`src/rtl/lfsr_pkg.sv`:
```
// lfsr_pkg: shared width, feedback tap positions and state type for the 4-bit LFSR.
package lfsr_pkg;
    localparam int LFSR_WIDTH = 4;
    localparam int TAP_A = 0;
    localparam int TAP_B = 1;
    typedef logic [LFSR_WIDTH-1:0] lfsr_state_t;
endpackage

```
`src/rtl/lfsr_bit_cell.sv`:
```
// lfsr_bit_cell: 2:1 mux (seed bit vs shift-in bit) feeding one async-reset D flip-flop.
module lfsr_bit_cell #(
    parameter logic RST_VAL = 1'b0
) (
    input  logic clk,
    input  logic reset,
    input  logic sel,
    input  logic seed_bit,
    input  logic shift_in,
    output logic q
);
    logic q_d, q_q;
    assign q_d = sel ? seed_bit : shift_in;
    always_ff @(posedge clk or posedge reset)
        if (reset) q_q <= RST_VAL;
        else q_q <= q_d;
    assign q = q_q;
endmodule

```
`src/rtl/lfsr_struct.sv`:
```
// lfsr_struct: 4-bit Fibonacci LFSR (x^4 + x^3 + 1) with synchronous seed load.
// Define LFSR_LOCKUP_RECOVER_EN to make the all-zero state step to 0001 instead of sticking.
module lfsr_struct
    import lfsr_pkg::*;
#(
    parameter lfsr_state_t RESET_VALUE = 4'b0000
) (
    input  lfsr_state_t seed,
    input  logic        sel,
    input  logic        reset,
    input  logic        clk,
    output lfsr_state_t state
);
    lfsr_state_t state_q, shift_d;
    logic fb;
    assign fb = state_q[TAP_A] ^ state_q[TAP_B];
`ifdef LFSR_LOCKUP_RECOVER_EN
    assign shift_d = {fb, state_q[LFSR_WIDTH-1:1]} | {{(LFSR_WIDTH-1){1'b0}}, state_q == '0};
`else
    assign shift_d = {fb, state_q[LFSR_WIDTH-1:1]};
`endif
    for (genvar g = 0; g < LFSR_WIDTH; g++) begin : g_cell
        lfsr_bit_cell #(.RST_VAL(RESET_VALUE[g])) u_cell (
            .clk     (clk),
            .reset   (reset),
            .sel     (sel),
            .seed_bit(seed[g]),
            .shift_in(shift_d[g]),
            .q       (state_q[g])
        );
    end
    assign state = state_q;
endmodule

```
`config.mk`:
```
export PLATFORM = ihp-sg13g2
export DESIGN_NAME = lfsr_struct
export DESIGN_NICKNAME = d
export VERILOG_FILES = /design/src/rtl/lfsr_pkg.sv /design/src/rtl/lfsr_bit_cell.sv /design/src/rtl/lfsr_struct.sv
export SDC_FILE = /design/constraint.sdc
export NUM_CORES = 1
export LEC_CHECK = 0
export BUFFER_PORTS_ARGS = -buffer_cell sg13g2_buf_2
export CAP_MARGIN = 0
export CORE_AREA = 20 20 83 86
export DETAILED_ROUTE_END_ITERATION = 10
export DIE_AREA = 0 0 103 106
export GPL_ROUTABILITY_DRIVEN = 0
export SLEW_MARGIN = 20
export SYNTH_ARGS = -nofsm -noshare
export SYNTH_HDL_FRONTEND = slang
export SYNTH_SLANG_ARGS = --single-unit
```
`constraint.sdc`:
```
create_clock -name clk -period 0.8 [get_ports clk]
set_input_delay 0.04 -clock clk [delete_from_list [all_inputs] [get_ports clk]]
set_output_delay 0.04 -clock clk [all_outputs]
set_load 0.01 [all_outputs]
```
==> results of run 1 <==
[area by class of cell]
class,count,area (µm²)
flip-flops and latches,4,196
repair buffers,10,90.7
fillers,285,3370
clock buffers,3,27.2
multi-input cells,6,87.1
inverters,1,5.44
[worst paths after layout]
check	from	endpoint	slack (ps)
max	g_cell[1].u_cell.q	g_cell[3].u_cell.q	290
min	seed[3]	g_cell[3].u_cell.q	70
max reg2reg	g_cell[1].u_cell.q	g_cell[3].u_cell.q	290
min reg2reg	g_cell[3].u_cell.q	g_cell[2].u_cell.q	330
max in group asynchronous	reset	g_cell[3].u_cell.q	600
min in group asynchronous	reset	g_cell[1].u_cell.q	180
[through the flow]
step	utilization, %	power (mW)	instance area [µm²]	setup slack, ps
after global routing	10.8	0.509	406	246
final	10.8	0.482	406	289
after floorplan	-	0.336	318	346
after detailed placement	10.0	0.362	379	307
after CTS	10.8	0.486	406	291
after global placement	10.0	0.362	379	317
[power by group through the flow]
stage	registers (mW)	logic [mW]	clock network, mW
final	0.303	0.0564	0.123
after global routing	0.305	0.0627	0.142
after CTS	0.303	0.0577	0.125
after detailed placement	0.305	0.0575	0
after global placement	0.304	0.0577	0
after floorplan	0.301	0.0351	0
[synthesized netlist by cell type]
library cell	instances
inv_1	1
xnor2_1	1
buf_1	4
dfrbpq_1	4
nand2_1	1
o21ai_1	1
mux2_1	2
mux2_2	1
[logic make-up (layout without fill, tap and decap cells)]
| logic type | Yosys count | in the layout | share of synthesized area (%) |
|---|---|---|---|
| AOI/OAI and AO/OA | 1 | 1 | 2.86 |
| xor gates and xnor gates | 1 | 1 | 4.57 |
| muxes | 3 | 3 | 17.7 |
| DFF | 4 | 4 | 61.7 |
| and+or+nand+nor | 1 | 1 | 2.29 |
| buffers and inverters | 5 | 14 | 10.9 |
[per-layer routing]
metal,up-vias,part of all wire [%],track usage (%)
Metal5,-,0,0
Metal1,66,-,-
Metal4,0,0,0
Metal2,51,54,2.85
Metal3,0,46,1.78
[critical path: cells and delay by family, from the launching register on]
family | cells | cell delay, ps
XOR/XNOR | 1 | 110
flip-flops | 1 | 200
AO/OA/AOI/OAI | 1 | 80
==> results.json, run 1 <==
{
  "outcome": "complete, no violations",
  "fmax_mhz": 1960,
  "power_leakage_nw": 211,
  "largest_reg_flops": 4,
  "hpwl_um": 604,
  "mostFrequentLayoutCells": "13 x buf_2, 4 x dfrbpq_1, 2 x mux2_1",
  "netlist_area_um2": 318,
  "layout-drive-gt1-share_pct": 58.3,
  "wl_metal4_um": 0,
  "fin_cells": 24,
  "postCtsSetupRepairBufs": 0,
  "layout.nets": 33,
  "rsz0062_at_grt": "no",
  "final_common_cell": "buf_2",
  "viasPerCell": 4.88,
  "htreeDepth": 1,
  "grt_overflow_total": 0,
  "grt_max_degree": 6,
  "yosysWarnings": 1,
  "dieArea_mm2": 0.0109,
  "worst_setup_path_end_kind": "register",
  "fin_tns_setup_ps": 0,
  "pwr-share-comb_pct": 11.7,
  "finalSetupViolCount": 0,
  "grtUsageTotal_pct": 1.12,
  "ctsResizeCount": 0,
  "grt_pass1_vias": 136,
  "area_growth_syn_to_layout_pct": 28.0,
  "wl_per_cell_um": 29.5,
  "wl_metal2_um": 382,
  "sw_frac_of_total_pct": 16.9,
  "synth_area_leaders": "dfrbpq_1 62%, mux2_1 11%, buf_1 9.1%",
  "antenna_found_initial": 0,
  "whs_ps": 72.7,
  "grt_pass1_wl_um": 1060,
  "power_density_mw_per_mm2": 1190,
  "syn_area_per_cell_um2": 21.2,
  "p_sw_mw": 0.0814,
  "min_path_type": "input pin to register",
  "die_y_um": 106,
  "core-area_mm2": 0.00377,
  "required_ps": 810,
  "cp_max_fo": 3,
  "wirelength_um": 708,
  "slowest_stage": "dfrbpq_1",
  "intPower_mw": 0.400,
  "start_util_pct": 8.41,
  "reg2reg_depth": 2,
  "first_pass_iters": 2,
  "ant_nets": 0,
  "antenna_cells": 0,
  "clockBufferDepth": 2,
  "period_minus_slack_ps": 511,
  "num_vias": 117,
  "cp_cell_sequence": "xnor2_1 > o21ai_1",
  "vdd_ir_drop_max_mv": 0.265,
  "holdPathStages": 3,
  "cts_hold_buffers": 0,
  "std_cell_rows": 16,
  "fin_crit_sh_pct": 63.9,
  "yosysTopAreaCellShare_pct": 61.7,
  "design.portCount": 11,
  "dp.cells": 21,
  "seqPwrFrac_pct": 62.8,
  "worstSetupPathType": "register to register",
  "finalHoldViolCount": 0,
  "ys_seq_area_share_pct": 61.7,
  "clock_latency_ps": 130,
  "cts_tree": "built",
  "cts_buffers": 3,
  "cp-start-kind": "register",
  "slew_headroom_pct": 95.9,
  "slew_viol_final": 0,
  "syn-num-nets": 22,
  "clk_pin_slew_worst_paths_ps": 30,
  "cpPeakStageDelay_ps": 200,
  "portBuffers": 10,
  "synth_cells": 15,
  "cap_violations": 0,
  "root_buffer": "buf_2",
  "dieWidth_um": 103,
  "crit_arrival_ps": 520,
  "tap_cells": 0,
  "synth_cell_types": 8,
  "synth_top_area_cell": "dfrbpq_1",
  "clkPwrFrac_pct": 25.5,
  "drv_fanout": 0,
  "drc": 0,
  "wl_metal3_um": 325,
  "cts_sinks": 4,
  "initialDrtViolationCount": 11,
  "skew_ps": 0.569,
  "ys_seq_elements": 4,
  "worstMarginPinSlew_ps": 104
}
Power figures use the tool's default switching activity.
==> inputs of run 2 (changes only) <==
ABC_AREA = 1   (was default)
==> run 2 against run 1 <==
- sequential power down 1%
- critical endpoint unchanged
- critical path type unchanged
- setup slack better by 4.8 ps
- highest routed layer unchanged
- first-iteration DRC count down 64%
- largest cell class unchanged
- register-to-register slack barely moved
==> results.json, run 2 <==
{
  "outcome": "complete, no violations",
  "clock_latency_ps": 140,
  "worstSetupPathType": "register to register",
  "portBuffers": 10,
  "stdcell_area_um2": 435,
  "grtUsageTotal_pct": 1.18,
  "drc": 0,
  "finalHoldViolCount": 0,
  "num_vias": 146,
  "cts_tree": "built",
  "cts_sinks": 4,
  "dieArea_mm2": 0.0109,
  "postCtsSetupRepairBufs": 0,
  "ys_seq_elements": 4,
  "initialDrtViolationCount": 4,
  "synth_cells": 21,
  "clk_pin_slew_worst_paths_ps": 30,
  "grt_max_degree": 7,
  "tap_cells": 0,
  "synth_cell_types": 9,
  "root_buffer": "buf_2",
  "totalPowerFinal_mw": 0.483,
  "netlist_area_um2": 347,
  "grt_overflow_total": 0,
  "start_util_pct": 9.18,
  "core-area_mm2": 0.00377,
  "drv_fanout": 0,
  "cp_cell_sequence": "inv_4 > nand2_2 > nand3_1 > nand2_1",
  "design.portCount": 11,
  "cp_max_fo": 3,
  "power_leakage_nw": 209,
  "fin_util_pct": 11.5,
  "slew_viol_final": 0,
  "die_y_um": 106,
  "dp.cells": 27,
  "yosysTopAreaCellShare_pct": 56.5,
  "first_pass_iters": 2,
  "slew_headroom_pct": 95.7,
  "cts_buffers": 3,
  "p_sw_mw": 0.0897,
  "largest_reg_flops": 4,
  "std_cell_rows": 16,
  "crit_arrival_ps": 530,
  "grt_pass1_vias": 170,
  "vdd_ir_drop_max_mv": 2.01,
  "worstMarginPinSlew_ps": 108,
  "skew_ps": 2.49,
  "ctsResizeCount": 0,
  "dp_slack_ps": 297,
  "required_ps": 820,
  "ys.flop_type": "dfrbpq_1",
  "ys_seq_area_share_pct": 56.5,
  "layout.nets": 39,
  "syn_area_per_cell_um2": 16.5,
  "viasPerCell": 4.87,
  "min_path_type": "input pin to register",
  "wirelength_um": 780,
  "ant_nets": 0,
  "fin_tns_setup_ps": 0,
  "cpPeakStageDelay_ps": 220,
  "cts_hold_buffers": 0,
  "sw_frac_of_total_pct": 18.6,
  "final_common_cell": "buf_2",
  "worst-path-buf-inv": 1,
  "syn-num-nets": 28,
  "mostFrequentLayoutCells": "13 x buf_2, 4 x nand2_1, 4 x dfrbpq_1",
  "dieWidth_um": 103,
  "pwr-share-comb_pct": 11.5,
  "clockBufferDepth": 2,
  "power_density_mw_per_mm2": 1110,
  "rsz0062_at_grt": "no",
  "worst_setup_path_end_kind": "register",
  "synth_area_leaders": "dfrbpq_1 57%, mux2_1 10%, buf_1 8.4%",
  "cpLargestDelayFamily": "flip-flops",
  "grt_pass1_wl_um": 1120,
  "layout-drive-gt1-share_pct": 50.0,
  "wl_per_cell_um": 26.0,
  "fin_cells": 30,
  "antenna_cells": 0,
  "fin_crit_sh_pct": 63.3,
  "intPower_mw": 0.393,
  "whs_ps": 71.0,
  "clkPwrFrac_pct": 26.6,
  "area_growth_syn_to_layout_pct": 25.7,
  "yosys-top-cells-count": "4 x buf_1, 4 x dfrbpq_1, 4 x nand2_1",
  "seqPwrFrac_pct": 61.9,
  "period_minus_slack_ps": 506,
  "antenna_found_initial": 0,
  "fmax_mhz": 1980,
  "htreeDepth": 1,
  "cp-start-kind": "register",
  "fin_ws_ps": 294,
  "finalSetupViolCount": 0,
  "slowest_stage": "dfrbpq_1",
  "yosysWarnings": 1,
  "cap_violations": 0,
  "synth_top_area_cell": "dfrbpq_1",
  "postPlaceCellArea_um2": 408
}
[run 2: cell types whose count changed in the layout (fill, tap and decap cells not counted)]
cell     before  now
nand2_1       1    4
inv_1         1    3
inv_4         0    1
mux2_2        1    0
nand2_2       0    1
nand3_1       0    1
xnor2_1       1    0
[run 2: kinds of logic (layout without fill, tap and decap cells)]
group | Yosys count | count (layout) | synth area share (%)
mux | 2 | 2 | 10.5
flops | 4 | 4 | 56.5
compound gates | 1 | 1 | 2.62
simple gates | 6 | 6 | 14.1
buf+inv | 8 | 17 | 16.2
[run 2: worst register-to-register path: stages (launching register included)]
cell and delay [ps]:
dfrbpq_1 220, inv_4 40, nand2_2 30, nand3_1 70, nand2_1 40
[run 2: power by group through the flow]
stage               Sequential (mW)  Clock [mW]  Combinational, mW
detailed placement            0.301           0             0.0584
finish                        0.299       0.129             0.0556
CTS                           0.300       0.132             0.0581
global route                  0.301       0.142             0.0622
floorplan                     0.299           0             0.0344
global placement              0.301           0             0.0574
[run 2: area by class of cell]
type | instances | area (µm²)
Fill cell | 293 | 3340
Sequential cell | 4 | 196
Multi-Input combinational cell | 9 | 94.3
Timing Repair Buffer | 10 | 90.7
Clock buffer | 3 | 27.2
Inverter | 4 | 27.2
[run 2: layer usage]
layer,global-route usage [%],wire (µm),share of wire (%)
Metal5,0,0,0
Metal4,0,0,0
Metal3,2.27,454,58
Metal2,2.48,326,42
[run 2: worst paths after layout]
path                               startpoint                 end  slack (ps)  depth (start not counted)
max in group asynchronous               reset  g_cell[1].u_cell.q         600                          2
max reg2reg                g_cell[1].u_cell.q  g_cell[3].u_cell.q         290                          4
min reg2reg                g_cell[3].u_cell.q  g_cell[2].u_cell.q         320                          1
max                        g_cell[1].u_cell.q  g_cell[3].u_cell.q         290                          4
min                                   seed[3]  g_cell[3].u_cell.q          70                          3
min in group asynchronous               reset  g_cell[2].u_cell.q         170                          2
